`config.mk`:
```
export PLATFORM = ihp-sg13g2
export DESIGN_NAME = xc_malu_mpn_seq
export DESIGN_NICKNAME = d
export VERILOG_FILES = /design/src/rtl/xc_malu_pkg.sv /design/src/rtl/xc_malu_add33.sv /design/src/rtl/xc_malu_mpn_seq.sv
export SDC_FILE = /design/constraint.sdc
export NUM_CORES = 1
export LEC_CHECK = 0
export BUFFER_PORTS_ARGS = -buffer_cell sg13g2_buf_2
export CORE_MARGIN = 18
export CORE_UTILIZATION = 55
export CTS_BUF_LIST = sg13g2_buf_8
export CTS_CLUSTER_DIAMETER = 40
export DETAILED_ROUTE_END_ITERATION = 8
export PLACE_DENSITY = 0.83
export SLEW_MARGIN = 20
export SYNTH_ARGS = -nofsm -noshare
export SYNTH_HDL_FRONTEND = slang
export SYNTH_HIERARCHICAL = 1
export SYNTH_SLANG_ARGS = --single-unit
export TNS_END_PERCENT = 30
```
`constraint.sdc`:
```
create_clock -name g_clk -period 3.75 [get_ports g_clk]
set_input_delay 0.1875 -clock g_clk [delete_from_list [all_inputs] [get_ports g_clk]]
set_output_delay 0.1875 -clock g_clk [all_outputs]
set_load 0.02 [all_outputs]
```
`src/rtl/xc_malu_pkg.sv`:
```
// Shared definitions for the MALU multi-precision sequencer.
package xc_malu_pkg;

    typedef enum logic [1:0] {
        IDLE    = 2'd0,
        MACC_HI = 2'd1,
        MUL     = 2'd2,
        DONE    = 2'd3
    } mpn_state_t;

    localparam logic [5:0] MUL_LAST = 6'd31;

endpackage

```
`src/rtl/xc_malu_add33.sv`:
```
// 32-bit add/subtract with carry-in; bit 32 is carry-out or borrow.
module xc_malu_add33 (
    input  logic [31:0] lhs,
    input  logic [31:0] rhs,
    input  logic        cin,
    input  logic        sub,
    output logic [32:0] sum
);

    always_comb begin
        if (sub) sum = {1'b0, lhs} - {1'b0, rhs} - {32'b0, cin};
        else     sum = {1'b0, lhs} + {1'b0, rhs} + {32'b0, cin};
    end

endmodule

```
`src/rtl/xc_malu_mpn_seq.sv`:
```
// Multi-precision sequencer: madd/msub in one cycle, macc in two,
// mmul by 32 right-shift shift-add steps plus a completion cycle.
module xc_malu_mpn_seq
    import xc_malu_pkg::*;
(
    input  logic        g_clk,
    input  logic        g_reset,
    input  logic        flush,
    input  logic        valid,
    input  logic [31:0] rs1,
    input  logic [31:0] rs2,
    input  logic [31:0] rs3,
    input  logic        uop_madd,
    input  logic        uop_msub,
    input  logic        uop_macc,
    input  logic        uop_mmul,
    output logic        ready,
    output logic [63:0] result,
    output logic        busy,
    output logic [63:0] acc,
    output logic        carry,
    output logic [5:0]  count
);

    mpn_state_t  state, state_n;
    logic [63:0] acc_n;
    logic        carry_n;
    logic [5:0]  count_n;

    logic [31:0] add_lhs, add_rhs;
    logic        add_cin, add_sub;
    logic [32:0] add_sum;

    logic sel_mmul, sel_macc, sel_msub, sel_madd;

    assign sel_mmul = valid & uop_mmul;
    assign sel_macc = valid & uop_macc & ~uop_mmul;
    assign sel_msub = valid & uop_msub & ~uop_macc & ~uop_mmul;
    assign sel_madd = valid & uop_madd & ~uop_msub & ~uop_macc & ~uop_mmul;

    assign busy = (state != IDLE);

    xc_malu_add33 u_add33 (
        .lhs (add_lhs),
        .rhs (add_rhs),
        .cin (add_cin),
        .sub (add_sub),
        .sum (add_sum)
    );

    // One adder serves every path; the state picks its operands.
    always_comb begin
        add_lhs = rs1;
        add_rhs = rs2;
        add_cin = 1'b0;
        add_sub = 1'b0;
        case (state)
            IDLE: begin
                if (sel_macc) begin
                    add_rhs = rs3;
                end else begin
                    add_cin = rs3[0];
                    add_sub = sel_msub;
                end
            end
            MACC_HI: begin
                add_lhs = rs2;
                add_rhs = '0;
                add_cin = carry;
            end
            MUL: begin
                add_lhs = acc[63:32];
                add_rhs = acc[0] ? rs1 : '0;
            end
            default: ;
        endcase
    end

    always_comb begin
        state_n = state;
        acc_n   = acc;
        carry_n = carry;
        count_n = count;
        ready   = 1'b0;
        result  = '0;
        case (state)
            IDLE: begin
                if (sel_mmul) begin
                    state_n = MUL;
                    acc_n   = {rs3, rs2};
                    carry_n = 1'b0;
                    count_n = '0;
                end else if (sel_macc) begin
                    state_n     = MACC_HI;
                    acc_n[31:0] = add_sum[31:0];
                    carry_n     = add_sum[32];
                end else if (sel_msub || sel_madd) begin
                    ready  = 1'b1;
                    result = {31'b0, add_sum};
                end
            end
            MACC_HI: begin
                ready   = 1'b1;
                result  = {add_sum[31:0], acc[31:0]};
                state_n = IDLE;
            end
            MUL: begin
                // 65->64 right shift: the adder carry lands in bit 63.
                acc_n   = {add_sum, acc[31:1]};
                carry_n = add_sum[32];
                count_n = count + 6'd1;
                if (count == MUL_LAST) begin
                    count_n = '0;
                    state_n = DONE;
                end
            end
            DONE: begin
                ready   = 1'b1;
                result  = acc;
                state_n = IDLE;
            end
            default: state_n = IDLE;
        endcase
        if (flush) begin
            state_n = IDLE;
            acc_n   = acc;
            carry_n = 1'b0;
            count_n = '0;
            ready   = 1'b0;
            result  = '0;
        end
    end

    always_ff @(posedge g_clk or posedge g_reset) begin
        if (g_reset) begin
            state <= IDLE;
            acc   <= '0;
            carry <= 1'b0;
            count <= '0;
        end else begin
            state <= state_n;
            acc   <= acc_n;
            carry <= carry_n;
            count <= count_n;
        end
    end

endmodule

```
== After elaboration in Yosys (flattened, before gate mapping) ==
Cells that the tools add are included.
Storage, ports and cells
  bits in registers: 73
  input port bits: 104
  output and inout port bits: 137
  logic and storage cells: 80
Cells by class
  $add $sub $neg: 5
  eq/ne operators: 9
  muxes and demuxes: 36
  bitwise gates (word level): 14
  reduce and logical (&&, ||, !) cells: 11
Operators with widths (count)
  64-bit case mux with 3 select lines: 1
  32-bit two-way mux: 5
  33-bit two-way mux: 4
  64-bit case mux with 2 select lines: 1
  32-bit case mux with 3 select lines: 1
  64-bit two-way mux: 1
  32-bit case mux with 2 select lines: 1
  32-bit by 32-bit adder with 33-bit output: 1
  33-bit by 1-bit adder with 33-bit output: 1
  32-bit by 32-bit subtractor with 33-bit output: 1
  33-bit by 1-bit subtractor with 33-bit output: 1
  6-bit two-way mux: 3
  6-bit case mux with 2 select lines: 1
  1-bit AND: 10
  1-bit two-way mux: 10
  3-bit != test, second input constant: 3
  2-bit two-way mux: 4
  6-bit by 1-bit adder with 6-bit output, second input constant: 1
  6-bit by 5-bit == test with 1-bit output, second input constant: 1
  1-bit case mux with 2 select lines: 3
  2-bit case mux with 3 select lines: 1
  2-bit AND reduction: 3
  3-bit AND reduction: 2
  2-bit == test, second input constant: 2
  other kinds (9): 13

== Logic depth before layout (Yosys ltp) ==
  depth after elaboration: 12
  mapped depth: 26

== By module ==
The synthesis kept the hierarchy.
Modules (own cells, without submodules)
  xc_malu_mpn_seq: times used 1, cells an instance 791, area each 11874.5 um^2, seq. area each 3576.2 um^2
  xc_malu_add33: times used 1, cells an instance 611, area each 6053.9 um^2, seq. area each 0.0 um^2

== Worst setup path before layout ==
OpenSTA, ideal clock, no wires.
  path type: register to register
  start point: register state[1]
  end point: register acc[29]
  library setup time: 122 ps
  data arrival time: 3217 ps
  data required time: 3628 ps
  slack: 411 ps
  cell stages (with the launch flop): 24
  clock period less this slack: 3339 ps
  cell sequence: dfrbpq_1 -> buf_16 -> nor2_2 -> inv_4 -> nor3_2 -> buf_8 -> a22oi_1 -> nand2_1 -> xnor2_1 -> or4_1 -> a221oi_1 -> a21o_1 -> a221oi_1 -> o21ai_1 -> a221oi_1 -> nor4_2 -> o21ai_1 -> a221oi_1 -> a221oi_1 -> nor4_2 -> xnor2_1 -> mux2_1 -> mux2_1 -> mux2_1
Between the ends
  word-level cells in the longest chain between the ends: 8
  elaborated cells on any way between the ends: 18
Ends and longest elaborated chain
  start, declared: line xc_malu_mpn_seq.sv:25  | mpn_state_t state, state_n;
  start signal, assigned: line xc_malu_mpn_seq.sv:141  | state <= state_n;
  2-bit == test, or another cell as far along: line xc_malu_mpn_seq.sv:57  | case (state)
  32-bit case mux with 3 select lines (*): line xc_malu_mpn_seq.sv:57
  net add_rhs[14]: line xc_malu_mpn_seq.sv:30  | logic [31:0] add_lhs, add_rhs;
  32-bit by 32-bit adder with 33-bit output / 32-bit by 32-bit subtractor with 33-bit output (equally long branches): line xc_malu_add33.sv:12, xc_malu_add33.sv:11
  33-bit by 1-bit adder with 33-bit output / 33-bit by 1-bit subtractor with 33-bit output (equally long branches): line xc_malu_add33.sv:12, xc_malu_add33.sv:11
  33-bit two-way mux (*): line xc_malu_add33.sv:11  | if (sub) sum = {1'b0, lhs} - {1'b0, rhs} - {32'b0, cin};
  net add_sum[29]: line xc_malu_mpn_seq.sv:32  | logic [32:0] add_sum;
  32-bit two-way mux (*): line xc_malu_mpn_seq.sv:93  | end else if (sel_macc) begin
  32-bit two-way mux (*): line xc_malu_mpn_seq.sv:88  | if (sel_mmul) begin
  64-bit case mux with 2 select lines (*): line xc_malu_mpn_seq.sv:86  | case (state)
  end signal, assigned: line xc_malu_mpn_seq.sv:142  | acc <= acc_n;
  end, declared: line xc_malu_mpn_seq.sv:20  | output logic [63:0] acc,
Mark *: on every way through the listed nets, which the timed path passes. The rest lies on a longest branch. The select of a mux whose other input is x is not followed.
A chain may end at the register's enable or synchronous reset.

== Final worst setup path ==
  start point: register state[1]
  end point: output port result[29]
Between the ends
  word-level cells in the longest chain between the ends: 10
  elaborated cells on any way between the ends: 18
Ends and longest elaborated chain
  2-bit == test, or another cell as far along: line xc_malu_mpn_seq.sv:57
  32-bit case mux with 3 select lines (*): line xc_malu_mpn_seq.sv:57
  net add_rhs[14]: line xc_malu_mpn_seq.sv:30
  32-bit by 32-bit adder with 33-bit output / 32-bit by 32-bit subtractor with 33-bit output (equally long branches): line xc_malu_add33.sv:12, xc_malu_add33.sv:11
  33-bit by 1-bit adder with 33-bit output / 33-bit by 1-bit subtractor with 33-bit output (equally long branches): line xc_malu_add33.sv:12, xc_malu_add33.sv:11
  33-bit two-way mux (*): line xc_malu_add33.sv:11
  net add_sum[29]: line xc_malu_mpn_seq.sv:32
  33-bit two-way mux (*): line xc_malu_mpn_seq.sv:97  | end else if (sel_msub || sel_madd) begin
  33-bit two-way mux (*): line xc_malu_mpn_seq.sv:93
  33-bit two-way mux (*): line xc_malu_mpn_seq.sv:88
  64-bit case mux with 3 select lines (*): line xc_malu_mpn_seq.sv:86
  64-bit two-way mux (*): line xc_malu_mpn_seq.sv:124  | if (flush) begin
  end, declared: line xc_malu_mpn_seq.sv:18  | output logic [63:0] result,
Mark *: on every way through the listed nets, which the timed path passes. The rest lies on a longest branch.

==> results.py <==
metrics = {
    "grt": {
        "antenna_found_initial": 0,
        "grt_max_degree": 17,
        "grt_overflow": 0,
        "grt_pass1_vias": 11025,
        "grt_usage_pct": 13.38,
        "grt_pass1_wl_um": 75000,
    },
    "timing": {
        "final_max_slew_viol_count": 0,
        "worst_slack_ps": -74.15,
        "rsz0062_at_grt": "yes",
        "fmax_ghz": 0.2615,
        "fin_crit_ps": 3824,
        "slew_headroom_pct": 76.76,
        "finalCritPeriodShare_pct": 102.0,
        "skew_ps": 5.928,
        "tns_ps": -287.8,
        "setup_viol": 7,
        "finalHoldViolCount": 0,
        "tightest_slew_ps": 582.8,
        "drv_fanout": 1,
    },
    "clock_tree": {
        "numCtsBuffers": 17,
        "h-tree-depth": 4,
        "path_clk_slew_ps": 30,
        "cts-root-buf": "buf_8",
        "clockBufferDepth": 2,
        "cts_num_sinks": 73,
        "insertion_delay_ps": 240,
        "cts_tree": "built",
    },
    "worst_setup_path": {
        "crit_start": "state[1]",
        "crit_family": "compound AO/OA/AOI/OAI gates",
        "critPathArrivalTime_ps": 3640,
        "r2r-start": "state[1]",
        "crit_path_start_kind": "flop",
        "cp_max_fo": 5,
        "reg2reg_depth": 26,
        "cp_slowest_cell": "or4_1",
        "required_ps": 3560,
        "worstSetupPathType": "flop to output pin",
        "crit_chain": "nor2_2 > inv_4 > nor3_2 > buf_8 > a22oi_1 > nand2_1 > xnor2_1 > or4_1 > a221oi_1 > a21o_1 > a221oi_1 > o21ai_1 > a221oi_1 > nor4_2 > buf_2 > nor3_2 > a221oi_1 > a221oi_1 > nor4_2 > xnor2_1 > a22oi_1 > nor2_2 > buf_8",
        "cpPeakStageDelay_ps": 270,
        "worst-path-buf-inv": 4,
        "cp.depth": 23,
        "reg2reg_slack_ps": 10,
        "crit_path_end_kind": "output pin",
        "crit_top_cell": "a221oi_1",
    },
    "routing": {
        "dr_wl_metal3_um": 21590,
        "drt.antenna.violating_nets": 0,
        "drt-metal2-wl_um": 24330,
        "post_drt_wl_per_cell_um": 28.25,
        "wl_metal4_um": 3830,
        "firstDrtPassIters": 5,
        "drc": 0,
        "vias": 11774,
        "routed_wl_um": 49810,
        "vias_per_cell": 6.678,
        "drtIter0Drc": 948,
    },
    "synth": {
        "syn_avg_cell_area_um2": 12.79,
        "yosys_warnings": 4,
        "netlist_area_mm2": 0.01793,
        "synth.distinct_cells": 39,
        "synth_cells": 1402,
        "yosys.area.top_type": "mux2_1",
        "synth_nets": 1506,
        "synth_top_cells_by_area": "mux2_1, dfrbpq_1, nand2_1",
        "synth_top_area_share_pct": 20.04,
        "ys_seq_area_share_pct": 19.95,
        "yosys_register_bits": 73,
    },
    "layout": {
        "design_area_mm2": 0.02094,
        "final_cell_mix": "buf_2, mux2_1, nand2_1",
        "fill_cells": 1696,
        "syn_to_final_growth_pct": 16.79,
        "final_common_cell": "buf_2",
        "final_cell_count_no_fill": 1763,
        "nets": 1862,
        "drive_gt1_share_pct": 19.51,
        "diodes": 0,
    },
    "flow_run": {
        "cap_viol_max_count": 0,
    },
    "pwr": {
        "peakVddDrop_uv": 7893,
        "leakage_nw": 813.6,
        "power.density_mw_per_mm2": 208.8,
    },
    "hold_path": {
        "worst_hold_path_type": "primary input to flop",
        "worstHoldPathCells": 3,
        "hp-start": "rs3[12]",
    },
    "floorplanning": {
        "ios": 241,
        "die_area_mm2": 0.04690,
        "die_h_um": 216.6,
        "die_x_um": 216.6,
        "initial_core_util_pct": 56.07,
        "core_area_mm2": 0.03198,
        "well_tap_count": 0,
        "row_count": 47,
    },
    "run_status": {
        "status": "complete, but fails checks",
        "violations": "fanout limit, setup timing",
    },
    "place": {
        "hpwl_um": 39490,
        "portBuffers": 240,
        "place.gp.congestion": 0.5838,
        "dp_cells": 1678,
        "placed_cell_area_mm2": 0.01975,
    },
}
## through the flow
stage                     hold WS [ps]  power (mW)  setup WS, ps  utilization (%)
after floorplan                  328.5       3.051         410.9                -
after global placement           287.3       3.610         201.4            61.75
after detailed placement         307.7       3.660         126.4            61.75
after CTS                        220.3       4.281         1.702            63.67
after global routing             224.9       4.607        -314.2            65.49
final                            241.5       4.373        -74.15            65.49
## registers in the layout, summed over array words and instances (netlist names)
register / flops
acc: 64
carry: 1
count: 6
state: 2
## final timing paths
check | end
hold / removal | acc[44]
max in group asynchronous | acc[41]
min in group asynchronous | count[1]
hold reg to reg | count[5]
setup / recovery | result[29]
setup reg to reg | acc[29]
## cells in the mapped netlist
cell type,number
or4_1,1
buf_1,59
nor4_2,5
nor4_1,6
a21oi_1,124
nor2_1,142
xor2_1,25
xnor2_1,32
a22oi_1,88
nand3b_1,6
nor3_1,24
inv_2,3
buf_8,22
and2_1,19
nor2_2,3
nand2b_2,1
a221oi_1,22
a21o_1,13
inv_4,1
and3_1,4
dfrbpq_1,73
and2_2,1
nor3_2,3
buf_16,4
nand2_1,202
nand2b_1,58
inv_1,39
a21oi_2,3
mux2_1,198
or2_1,12
or3_1,2
nand3_1,27
nor2b_1,18
buf_2,25
o21ai_1,116
buf_4,18
nand2_2,1
or2_2,1
nand4_1,1
## worst min-delay path: cells and delay by family
family	cells	cell delay [ps]
buffers and inverters	1	60
muxes	2	170
## logic make-up (layout without fill, tap and decap cells)
group                  Yosys count  in the layout  synth area share, %
XOR/XNOR                        57             57                4.615
AND/OR/NAND/NOR                537            537                24.60
multiplexers                   198            198                20.04
AO/OA/AOI/OAI                  366            366                20.41
buffers and inverters          171            532                10.38
flip-flops                      73             73                19.95
## area by class of cell
class | instances | area [um^2] | share of cell area (%)
Sequential cell | 73 | 3580 | 17.09
Clock buffer | 17 | 401.0 | 1.915
Inverter | 43 | 248.6 | 1.187
Multi-Input combinational cell | 1158 | 12620 | 60.25
Timing Repair Buffer | 465 | 4057 | 19.37
Clock inverter | 7 | 38.10 | 0.1819
## layer usage
metal | track usage [%] | vias to the layer above | share of wire (%)
Metal1 | - | 5649 | -
Metal2 | 33.90 | 5460 | 49
Metal3 | 20.73 | 655 | 43
Metal4 | 0.4199 | 10 | 7.7
Metal5 | 0 | - | 0.12
## repair_timing
item / 4_1_cts / 5_1_grt
pin swaps: 26 / 51
hold buffers: 0 / 0
setup buffers: 16 / 49
endpoints found under the setup margin: 13 / 34
gates resized for setup: 17 / 50
## where the power goes
part | switching [mW] | internal [mW]
Clock | 0.252 | 0.336
Combinational | 1.18 | 0.948
Sequential | 0.219 | 1.43
(Power assumes the default switching activity.)
